[config.mk]
export PLATFORM = ihp-sg13g2
export DESIGN_NAME = regwrite_arbiter
export DESIGN_NICKNAME = d
export VERILOG_FILES = /design/src/rtl/regwrite_arbiter.sv
export SDC_FILE = /design/constraint.sdc
export NUM_CORES = 1
export LEC_CHECK = 0
export BUFFER_PORTS_ARGS = -buffer_cell sg13g2_buf_2
export CAP_MARGIN = 20
export CELL_PAD_IN_SITES_DETAIL_PLACEMENT = 1
export CELL_PAD_IN_SITES_GLOBAL_PLACEMENT = 1
export CORE_MARGIN = 22
export CORE_UTILIZATION = 43
export CTS_CLUSTER_DIAMETER = 30
export DETAILED_ROUTE_END_ITERATION = 8
export HOLD_SLACK_MARGIN = 0.02
export PLACE_DENSITY = 0.89
export SYNTH_ARGS = -nofsm -noshare
export SYNTH_HDL_FRONTEND = slang
export SYNTH_SLANG_ARGS = --single-unit
[constraint.sdc]
create_clock -name clk -period 1.7 [get_ports clk]
set_clock_uncertainty 0.05 [all_clocks]
set_input_delay 0.34 -clock clk [delete_from_list [all_inputs] [get_ports clk]]
set_output_delay 0.34 -clock clk [all_outputs]
set_load 0.005 [all_outputs]
[src/rtl/regwrite_arbiter.sv]
// regwrite_arbiter: shares the register file write port between the
// integer ALU/load writeback (r0) and the FP move unit (r1).
// Ports:
//   clk, reset            clock and synchronous active-high reset
//   rN_valid/ready        offer handshake for requester N (N = 0, 1)
//   rN_dest/fp/data       destination, fpoint code and data of the offer
//   stall                 suppresses grants; buffers hold their contents
//   rf_write/fpoint/rw/busW  registered write command to the register file
//   pend_int/pend_fp      per-file masks of destinations with a buffered write
module regwrite_arbiter #(
    parameter int DW = 32,
    parameter int AW = 5
) (
    input  logic                 clk,
    input  logic                 reset,
    input  logic                 r0_valid,
    output logic                 r0_ready,
    input  logic [AW-1:0]        r0_dest,
    input  logic [1:0]           r0_fp,
    input  logic [DW-1:0]        r0_data,
    input  logic                 r1_valid,
    output logic                 r1_ready,
    input  logic [AW-1:0]        r1_dest,
    input  logic [1:0]           r1_fp,
    input  logic [DW-1:0]        r1_data,
    input  logic                 stall,
    output logic                 rf_write,
    output logic [1:0]           rf_fpoint,
    output logic [AW-1:0]        rf_rw,
    output logic [DW-1:0]        rf_busW,
    output logic [(1<<AW)-1:0]   pend_int,
    output logic [(1<<AW)-1:0]   pend_fp
);

    logic          b0_full;
    logic [AW-1:0] b0_dest;
    logic [1:0]    b0_fp;
    logic [DW-1:0] b0_data;
    logic          b1_full;
    logic [AW-1:0] b1_dest;
    logic [1:0]    b1_fp;
    logic [DW-1:0] b1_data;

    // Last-grant pointer: on contention the other requester wins.
    logic lg;
    logic both;
    logic gnt0;
    logic gnt1;

    assign both = b0_full & b1_full;
    assign gnt0 = !stall & b0_full & (!b1_full | lg);
    assign gnt1 = !stall & b1_full & (!b0_full | !lg);

    // A buffer being drained this cycle can be refilled at the same edge.
    assign r0_ready = !reset & (!b0_full | gnt0);
    assign r1_ready = !reset & (!b1_full | gnt1);

    // fp code 1 names the FP file; every other code names the integer file.
    always_comb begin
        pend_int = '0;
        pend_fp  = '0;
        if (b0_full) begin
            if (b0_fp == 2'd1) pend_fp[b0_dest]  = 1'b1;
            else               pend_int[b0_dest] = 1'b1;
        end
        if (b1_full) begin
            if (b1_fp == 2'd1) pend_fp[b1_dest]  = 1'b1;
            else               pend_int[b1_dest] = 1'b1;
        end
    end

    always_ff @(posedge clk) begin
        if (reset) begin
            b0_full   <= 1'b0;
            b0_dest   <= '0;
            b0_fp     <= '0;
            b0_data   <= '0;
            b1_full   <= 1'b0;
            b1_dest   <= '0;
            b1_fp     <= '0;
            b1_data   <= '0;
            lg        <= 1'b1;
            rf_write  <= 1'b0;
            rf_fpoint <= '0;
            rf_rw     <= '0;
            rf_busW   <= '0;
        end else begin
            rf_write <= gnt0 | gnt1;
            if (gnt0) begin
                rf_fpoint <= b0_fp;
                rf_rw     <= b0_dest;
                rf_busW   <= b0_data;
            end else if (gnt1) begin
                rf_fpoint <= b1_fp;
                rf_rw     <= b1_dest;
                rf_busW   <= b1_data;
            end
            // The pointer only moves when there was a real contention.
            if (both & !stall) lg <= gnt1;
            if (r0_valid & r0_ready) begin
                b0_full <= 1'b1;
                b0_dest <= r0_dest;
                b0_fp   <= r0_fp;
                b0_data <= r0_data;
            end else if (gnt0) begin
                b0_full <= 1'b0;
            end
            if (r1_valid & r1_ready) begin
                b1_full <= 1'b1;
                b1_dest <= r1_dest;
                b1_fp   <= r1_fp;
                b1_data <= r1_data;
            end else if (gnt1) begin
                b1_full <= 1'b0;
            end
        end
    end

endmodule

# After elaboration in Yosys (flattened, before gate mapping)
# Cells that the tools add are included.
# op_classes
order_cmp	4
eq_ne	2
mux	22
bitwise	17
reduce_logical	10
# op_table
cell	n
$mux 32	10
$or 32x32->32	2
$lt 5x6->1 const B	2
$and 1x1->1	10
$demux 1 s5	2
$ge 5x1->1 const B	2
$mux 5	2
$mux 1	6
$reduce_bool 2->1	3
$logic_not 1->1	5
$or 1x1->1	5
$eq 2x1->1 const B	2
$mux 2	2
$logic_and 1x1->1	2
# word_totals
regBits	121
inputBits	83
output_inout_bits	106
wordCells	68

# Logic depth before layout (Yosys ltp)
# Gate-level depths: netlist of run 1.
# logic_depth
depth_word	9
depth_mapped	9
ltp_nobuf	4

# Least setup slack after synthesis of run 1
# OpenSTA, ideal clock, no wires.
# synth_path
path_type	in2reg
startpoint	in stall
endpoint	reg b0_data[14]
setup_time_ns	0.122
t_arrival_ns	1.048
required_time_ns	1.528
path_slack_ns	0.480
stages	8
n_path_buf	4
path_cell_list	nor2b_2 -> nor2b_2 -> buf_8 -> o21ai_1 -> buf_4 -> buf_16 -> buf_16 -> mux2_1
# synth_via
elab_chain_cells	6
# synth_rtl
item	line	source
from (decl)	26	input logic stall,
$logic_not 1->1	51	assign gnt0 = !stall & b0_full & (!b1_full | lg);
$and 1x1->1 (2 in series)	51	
$or 1x1->1	55	assign r0_ready = !reset & (!b0_full | gnt0);
$and 1x1->1	55	
$and 1x1->1	100	if (r0_valid & r0_ready) begin
to (signal assigned)	104	b0_data <= r0_data;
to (decl)	38	logic [DW-1:0] b0_data;
# Every way passes these cells.
# A chain may end at the register's enable or synchronous reset.

# Worst setup path after layout of run 1
# layout_path
startpoint	reg b0_dest[1]
endpoint	out pend_int[3]
# layout_via
elab_chain_cells	9
elab_cells_between_ends	10
classes_between	2 x order compare; 6 x mux; 1 x bitwise; 1 x reduce/logical
# layout_rtl
item	line	source
from (decl)	36	logic [AW-1:0] b0_dest;
from (signal assigned)	102	b0_dest <= r0_dest;
$lt 5x6->1 (not written as such) / $ge 5x1->1 (equally long branches)	64	else pend_int[b0_dest] = 1'b1;
$logic_and 1x1->1 (not written as such)	64	
$mux 1 (not written as such)	64	
$demux 1 s5 *	64	
$mux 32 *	63	if (b0_fp == 2'd1) pend_fp[b0_dest] = 1'b1;
$mux 32 *	62	if (b0_full) begin
$or 32x32->32 (no line)	-	
$mux 32	67	if (b1_fp == 2'd1) pend_fp[b1_dest] = 1'b1;
$mux 32 *	66	if (b1_full) begin
to (decl)	31	output logic [(1<<AW)-1:0] pend_int,
# Mark *: on every way between the ends. The rest lies on a longest branch, timed or not.

==> metrics.cfg, run 1 <==
[global_routing]
track_usage_pct = 9.12
antenna_found_initial = 0
grt_max_degree = 17
grt_pass1_wl_um = 45700
overflow = 0
grt_pass1_vias = 6304

[sta]
finalWorstSetupSlack_ns = -0.0102
timing.final.hold_violations = 0
holdWs_ns = 0.0795
drv_fanout = 1
post-route-period-util_pct = 101
rsz0062_at_grt = yes
tightest_slew_ns = 0.240
slew_violations = 0
fmaxAchievable_mhz = 585
slew_headroom_pct = 90.4
layout_min_cycle_time_ns = 1.71
tns_ns = -0.0102
setup_violations = 1

[worst_setup_path]
reg2reg_to = b0_data[28]
critPathSlowestCell = dfrbpq_2
rr_worst_depth = 7
crit_chain = inv_2, or4_1, buf_4, nand2b_1, o21ai_1, buf_2
criticalPathCategory = reg -> out
worst_setup_path_start_kind = flip-flop
crit_end = pend_int[3]
required_ns = 1.31
crit_arrival_ns = 1.32
crit_fanout = 8
regToRegStartpoint = b1_full
crit_buf_inv = 3
crit_family = simple AND/OR/NAND/NOR gates
r2r_slack_ns = 0.22
critical_path_depth = 6
max_stage_delay_ns = 0.24
end_kind = primary output
crit_path_start = b0_dest[1]

[yosys]
yosysWarningCount = 1
ys_ff_latch = 121
yosys.area.top_type = dfrbpq_1
syn_area_per_cell_um2 = 17.0
synth_area_leaders = dfrbpq_1, mux2_1, o21ai_1
synth.top_cell.area_share_pct = 49.0
yosysSeqAreaShare_pct = 49.0
synth_common_cells = dfrbpq_1, o21ai_1, nand2_1
yosysMostFrequentCell = dfrbpq_1
ys_types = 29
syn_inst = 710
synth_area_um2 = 12100
synthFlopType = dfrbpq_1

[floorplanning]
die_w_um = 212
ios = 189
die_area_um2 = 44800
rows = 44
die_y_um = 212
nWellTaps = 0
fp.coreArea_um2 = 27900
start_util_pct = 43.4

[place]
place_area_um2 = 14500
dp_slack_ns = 0.167
port_buffers = 188
dp.cells = 1016
hpwlAfterDp_um = 23600
gp_congestion = 0.620

[finish]
diodes = 0
drive_gt1_share_pct = 28.8
final_cells = 1095
fin_nets = 1173
finalInstanceArea_um2 = 16500
post-route-util_pct = 59.3
syn_to_final_growth_pct = 36.7

[drt]
vias = 5870
vias_per_cell = 5.36
ant_nets = 0
drtIter0Drc = 245
drc_errors = 0
wl_per_cell_um = 28.6
drt_wl_total_um = 31300
dr.pass1.iters = 4

[cts]
cts_sinks = 121
clk_latency_ns = 0.37
clk_pin_slew_ns = 0.02
tritoncts = done
cts_buffers = 49
h-tree-depth = 5
clockRootBuffer = buf_8
clockBufferDepth = 3

[job]
cap_violations = 0

[status]
violations = max-fanout violations, negative setup slack
status = finished, violations left

[power_and_ir_drop]
p_per_area_nw_per_um2 = 527
peakVddDrop_v = 0.00756
power.total_mw = 8.71
leakage_nw = 708

[min_path]
hold_path.class = in -> reg

## registers in the layout (all words and copies together), names as in the netlist
name / cells
b0_dest: 5
rf_busW: 32
b1_fp: 2
b0_full: 1
b1_full: 1
b1_data: 32
b1_dest: 5
rf_write: 1
b0_data: 32
rf_fpoint: 2
lg: 1
rf_rw: 5
b0_fp: 2
## power by group
part / internal, mW / switching, mW
logic: 0.328 / 0.315
clock network: 2.80 / 1.12
registers: 4.07 / 0.0772
total: 7.20 / 1.51
## layer usage
metal	vias to the layer above	routed length, um	GRT usage (%)
Metal5	-	0	0
Metal4	0	298	0
Metal3	47	13400	14.0
Metal2	2724	17600	23.6
Metal1	3099	-	-
## layout by cell type (no fill, tap or decap), drive strengths merged, types with 2 or more instances in the layout
cell type  count
nor2          13
o21ai        104
a21o          40
dfrbpq       121
and2          44
a21oi          4
nor2b         45
nand3          2
nand3b         5
mux2          78
nand2b        56
nor3           6
nor4           3
tiehi        121
or2            6
buf          326
nand2        103
inv           14
## worst min-delay path, cell delays in order
cell and delay [ns]:
buf_2 0.06, nand2_1 0.03, o21ai_1 0.04
## cells by family (layout without fill, tap and decap cells)
kind of cell / count (synthesis) / in the layout / share of synthesized area, %
other cells: 1 / 121 / 0.0600
simple gates: 286 / 286 / 20.6
xor+xnor: 1 / 1 / 0.120
buf+inv: 75 / 340 / 6.14
mux: 78 / 78 / 11.7
flops: 121 / 121 / 49.0
compound gates: 148 / 148 / 12.3
## what timing repair did
action                     4_1_cts  5_1_grt
resized for setup               18       34
pin swaps                        9       13
setup buffers                    8       15
setup endpoints to repair       64       64
hold buffers                     0        0
gates cloned                     0        0
## how the worst min path moves through the flow
stage                     slack [ns]          end   startpoint  cells past startpoint
after CTS                       0.06   b1_dest[1]   r1_dest[1]                      3
after global routing            0.05   b1_dest[1]   r1_dest[1]                      3
after floorplan                 0.23   b1_data[0]   b1_data[0]                      2
after global placement          0.24  b1_data[29]  b1_data[29]                      2
after detailed placement        0.25  b1_data[14]  b1_data[14]                      2
final                           0.08  b1_data[16]  r1_data[16]                      3
## cell type report
type                       instances  area [um2]
sequential                       121        5950
timing repair buffer             277        2630
clock buffer                      49        1500
clock inverter                     7        38.1
tie                              121         878
fill                            1879       11300
inverter                           7        47.2
multi-input combinational        513        5480
Power figures use the tool's default switching activity.
==> run 2: changes to the inputs <==
REMOVE_ABC_BUFFERS = 1   (was unset)
==> run 2 against run 1 <==
The run still ends with max-fanout violations, negative setup slack unresolved. Largest power group unchanged. Via count is 2.8% higher. Cell count up 1.0%. Highest routed layer unchanged. Critical endpoint is now pend_int[20]. Register-to-register slack better by 0.03 ns.
==> metrics.cfg, run 2 (synthesis results as in run 1) <==
[floorplanning]
nWellTaps = 0
fp.coreArea_um2 = 27900
start_util_pct = 43.4
ios = 189
die_y_um = 212
rows = 44
die_area_um2 = 44800
die_w_um = 212

[finish]
diodes = 0
drive_gt1_share_pct = 28.9
syn_to_final_growth_pct = 37.7
post-route-util_pct = 59.7
final_common_cell = buf_2
fin_nets = 1184
reg_top3 = b0_data x32, b1_data x32, rf_busW x32
final_cell_mix = buf_2, tiehi, dfrbpq_1
fillers = 1853

[worst_setup_path]
crit_arrival_ns = 1.36
crit_buf_inv = 3
end_kind = primary output
criticalPathCategory = reg -> out
critPathSlowestCell = dfrbpq_1
max_stage_delay_ns = 0.26
worst_setup_path_start_kind = flip-flop
crit_fanout = 7
required_ns = 1.31
crit_chain = inv_2, nor3_2, buf_8, nand2_1, o21ai_1, buf_2
crit_family = buffers and inverters

[place]
gp_congestion = 0.630
hpwlAfterDp_um = 23800
dp_slack_ns = 0.230
port_buffers = 188

[sta]
layout_min_cycle_time_ns = 1.75
slew_violations = 0
setup_violations = 2
drv_fanout = 1
post-route-period-util_pct = 103
rsz0062_at_grt = yes
fmaxAchievable_mhz = 570
timing.final.hold_violations = 0
finalWorstSetupSlack_ns = -0.0535
tightest_slew_ns = 0.278
slew_headroom_pct = 88.9

[status]
violations = max-fanout violations, negative setup slack
status = finished, violations left

[min_path]
hold_path.class = in -> reg

[global_routing]
antenna_found_initial = 0
grt_pass1_wl_um = 49100
grt_max_degree = 17
grt_pass1_vias = 6457
track_usage_pct = 9.80
overflow = 0

[drt]
wl_per_cell_um = 30.8
dr.pass1.iters = 4
drtIter0Drc = 293
drt_wl_total_um = 34100
vias = 6037
drc_errors = 0
vias_per_cell = 5.46
ant_nets = 0

[cts]
cts_sinks = 121
clk_latency_ns = 0.37
clk_pin_slew_ns = 0.02
clockBufferDepth = 3
tritoncts = done
h-tree-depth = 5
clockRootBuffer = buf_8
cts_buffers = 49

[job]
cap_violations = 0

[power_and_ir_drop]
peakVddDrop_v = 0.00689
leakage_nw = 706
p_per_area_nw_per_um2 = 529

[run 2: changes by cell type in the layout (fill, tap and decap cells not counted), sizes merged]
cell,change
buf,+11
[run 2: path summary, 6_finish.rpt]
path	startpoint	endpoint	slack [ns]	depth (start not counted)
setup / recovery	b0_dest[4]	pend_int[20]	-0.05	6
hold / removal	r1_data[26]	b1_data[26]	0.09	3
setup reg to reg	b0_full	rf_busW[10]	0.25	7
hold reg to reg	b1_data[25]	b1_data[25]	0.25	2
[run 2: power breakdown]
part	switching, mW	total (mW)	internal (mW)
registers	0.0776	4.15	4.07
clock network	1.18	3.98	2.80
logic	0.334	0.674	0.340
total	1.59	8.80	7.21
[run 2: tightest hold or removal path, delay by kind of cell]
| family | cells | cell delay, ns |
|---|---|---|
| AO/OA/AOI/OAI | 1 | 0.04 |
| buffers and inverters | 1 | 0.06 |
| AND/OR/NAND/NOR | 1 | 0.03 |
[run 2: per-stage QoR]
stage	hold slack [ns]	cells	cell area [um2]	total power, mW	setup TNS [ns]
floorplan	0.226	762	12300	4.51	-73.85
global placement	0.238	1015	14500	4.74	0
detailed placement	0.240	1015	14500	4.76	0
CTS	0.0634	1081	16300	8.76	0
global route	0.0602	1106	16600	9.06	-1.67
finish	0.0880	1106	16600	8.80	-0.0544
[run 2: area by class of cell]
| class | instances | area, um2 | share of cell area [%] |
|---|---|---|---|
| clock inverter | 7 | 38.1 | 0.229 |
| inverter | 7 | 52.6 | 0.316 |
| tie | 121 | 878 | 5.28 |
| clock buffer | 49 | 1500 | 9.04 |
| multi-input combinational | 513 | 5470 | 32.9 |
| sequential | 121 | 5940 | 35.7 |
| timing repair buffer | 288 | 2760 | 16.6 |
[run 2: repair_timing]
action / in CTS / in global routing
resized for setup: 15 / 27
hold buffers: 0 / 0
endpoints found under the setup margin: 63 / 64
setup buffers: 10 / 25
pin swaps: 9 / 16
hold endpoints to repair: 0 / 0
[run 2: layer usage]
metal	part of all wire [%]	global-route usage, %	wire length, um	vias to the layer above
Metal1	-	-	-	3118
Metal3	42	15.0	14300	88
Metal5	0	0	0	-
Metal2	56	25.2	18900	2831
Metal4	2.4	0.149	834	0
==> run 3: changes to the inputs <==
HOLD_SLACK_MARGIN = 0.15   (was 0.02)
==> run 3 against run 2 <==
The run still ends with max-fanout violations, negative setup slack unresolved. Die area unchanged. First-iteration DRC count up 77%. Power up 3.1%. Routed wire length up 23%. Clock power up 2%. Non-clock buffer count up 81. Register-to-register slack about the same. Sequential share of layout area down 2.6 points. Critical path depth up 1.
==> metrics.cfg, run 3 (synthesis results as in run 1) <==
[drt]
dr.pass1.iters = 5
drc_errors = 0
drt_wl_total_um = 41800
vias_per_cell = 5.94
wl_per_cell_um = 35.2
ant_nets = 0
vias = 7051
drtIter0Drc = 520

[sta]
slew_headroom_pct = 89.1
fmaxAchievable_mhz = 578
layout_min_cycle_time_ns = 1.73
slew_violations = 0
holdWs_ns = 0.256
finalWorstSetupSlack_ns = -0.0296
timing.final.hold_violations = 0
drv_fanout = 1
post-route-period-util_pct = 102
setup_violations = 4
tightest_slew_ns = 0.274
rsz0062_at_grt = yes

[worst_setup_path]
crit_path_start = b0_fp[0]
worst_setup_path_start_kind = flip-flop
end_kind = primary output
crit_fanout = 8
reg2reg_to = rf_busW[10]
required_ns = 1.31
crit_end = pend_int[21]
r2r_slack_ns = 0.24
regToRegStartpoint = b0_full
rr_worst_depth = 7
criticalPathCategory = reg -> out
crit_arrival_ns = 1.34

[global_routing]
track_usage_pct = 11.9
grt_pass1_vias = 7091
antenna_found_initial = 0
overflow = 0
grt_max_degree = 17
grt_pass1_wl_um = 58700

[cts]
tritoncts = done
clockBufferDepth = 3
h-tree-depth = 5
clk_latency_ns = 0.36
cts_sinks = 121
clk_pin_slew_ns = 0.03
cts_buffers = 49
clockRootBuffer = buf_8

[finish]
final_cell_mix = buf_2, tiehi, dfrbpq_1
fin_nets = 1265
drive_gt1_share_pct = 27.4
reg_top3 = b0_data x32, b1_data x32, rf_busW x32
diodes = 0
final_common_cell = buf_2
syn_to_final_growth_pct = 48.6
post-route-util_pct = 64.5

[place]
gp_congestion = 0.630
port_buffers = 188
hpwlAfterDp_um = 23800

[floorplanning]
ios = 189
die_y_um = 212
die_area_um2 = 44800
die_w_um = 212
fp.coreArea_um2 = 27900
rows = 44
nWellTaps = 0
start_util_pct = 43.4

[min_path]
hold_path.class = reg -> reg
hold_start = b1_data[25]

[power_and_ir_drop]
leakage_nw = 638
peakVddDrop_v = 0.00920
p_per_area_nw_per_um2 = 505
power.total_mw = 9.07

[job]
cap_violations = 0

[status]
status = finished, violations left
violations = max-fanout violations, negative setup slack

==> run 3: cell count changes in the layout (fill, tap and decap cells not counted), sizes merged <==
cell         change
buf              +1
dlygate4sd3     +80
==> run 3: how the worst min path moves through the flow <==
stage             endpoint  cells past startpoint
2_1_floorplan   b1_data[0]                      2
3_3_place_gp   b1_data[14]                      2
3_5_place_dp   b1_data[16]                      2
4_1_cts                 lg                      5
5_1_grt        b1_data[14]                      2
6_report       b1_data[25]                      2
==> run 3: what timing repair did <==
action / 4_1_cts / 5_1_grt
gates resized for setup: 15 / 32
setup buffers: 10 / 26
hold buffers: 80 / 0
pin swaps: 9 / 20
setup endpoints to repair: 63 / 64
endpoints found under the hold margin: 80 / 0
==> run 3: metal layers <==
metal / wire length (um) / GRT usage (%)
Metal5: 0 / 0
Metal4: 2290 / 0.538
Metal3: 16500 / 16.4
Metal2: 23000 / 32.6
==> run 3: area by class of cell <==
cell class | count | area [um2]
clock buffers | 49 | 1500
clock inverters | 7 | 38.1
fillers | 1782 | 9890
inverters | 7 | 52.6
multi-input cells | 513 | 5470
flip-flops and latches | 121 | 5950
tie cells | 121 | 878
repair buffers | 369 | 4070
==> run 3: stage by stage <==
stage,instances,setup slack (ns),TNS (ns),area [um2]
final,1187,-0.0296,-0.0572,18000
after global placement,1015,0.258,0,14500
after global routing,1187,-0.100,-2.17,18000
after CTS,1161,0.0000551,0,17600
after floorplan,762,-0.980,-73.85,12300
after detailed placement,1015,0.230,0,14500
==> run 3: where the power goes <==
part,total (mW),internal [mW],switching [mW]
combinational,0.834,0.439,0.394
sequential,4.16,4.07,0.0898
clock,4.07,2.80,1.27
==> run 3: critical path, stage by stage, from the launching register on <==
cell and delay [ns]:
dfrbpq_2 0.20, nor2b_2 0.12, buf_2 0.10, nor4_2 0.17
buf_8 0.15, nand2_1 0.06, o21ai_1 0.06, buf_2 0.12
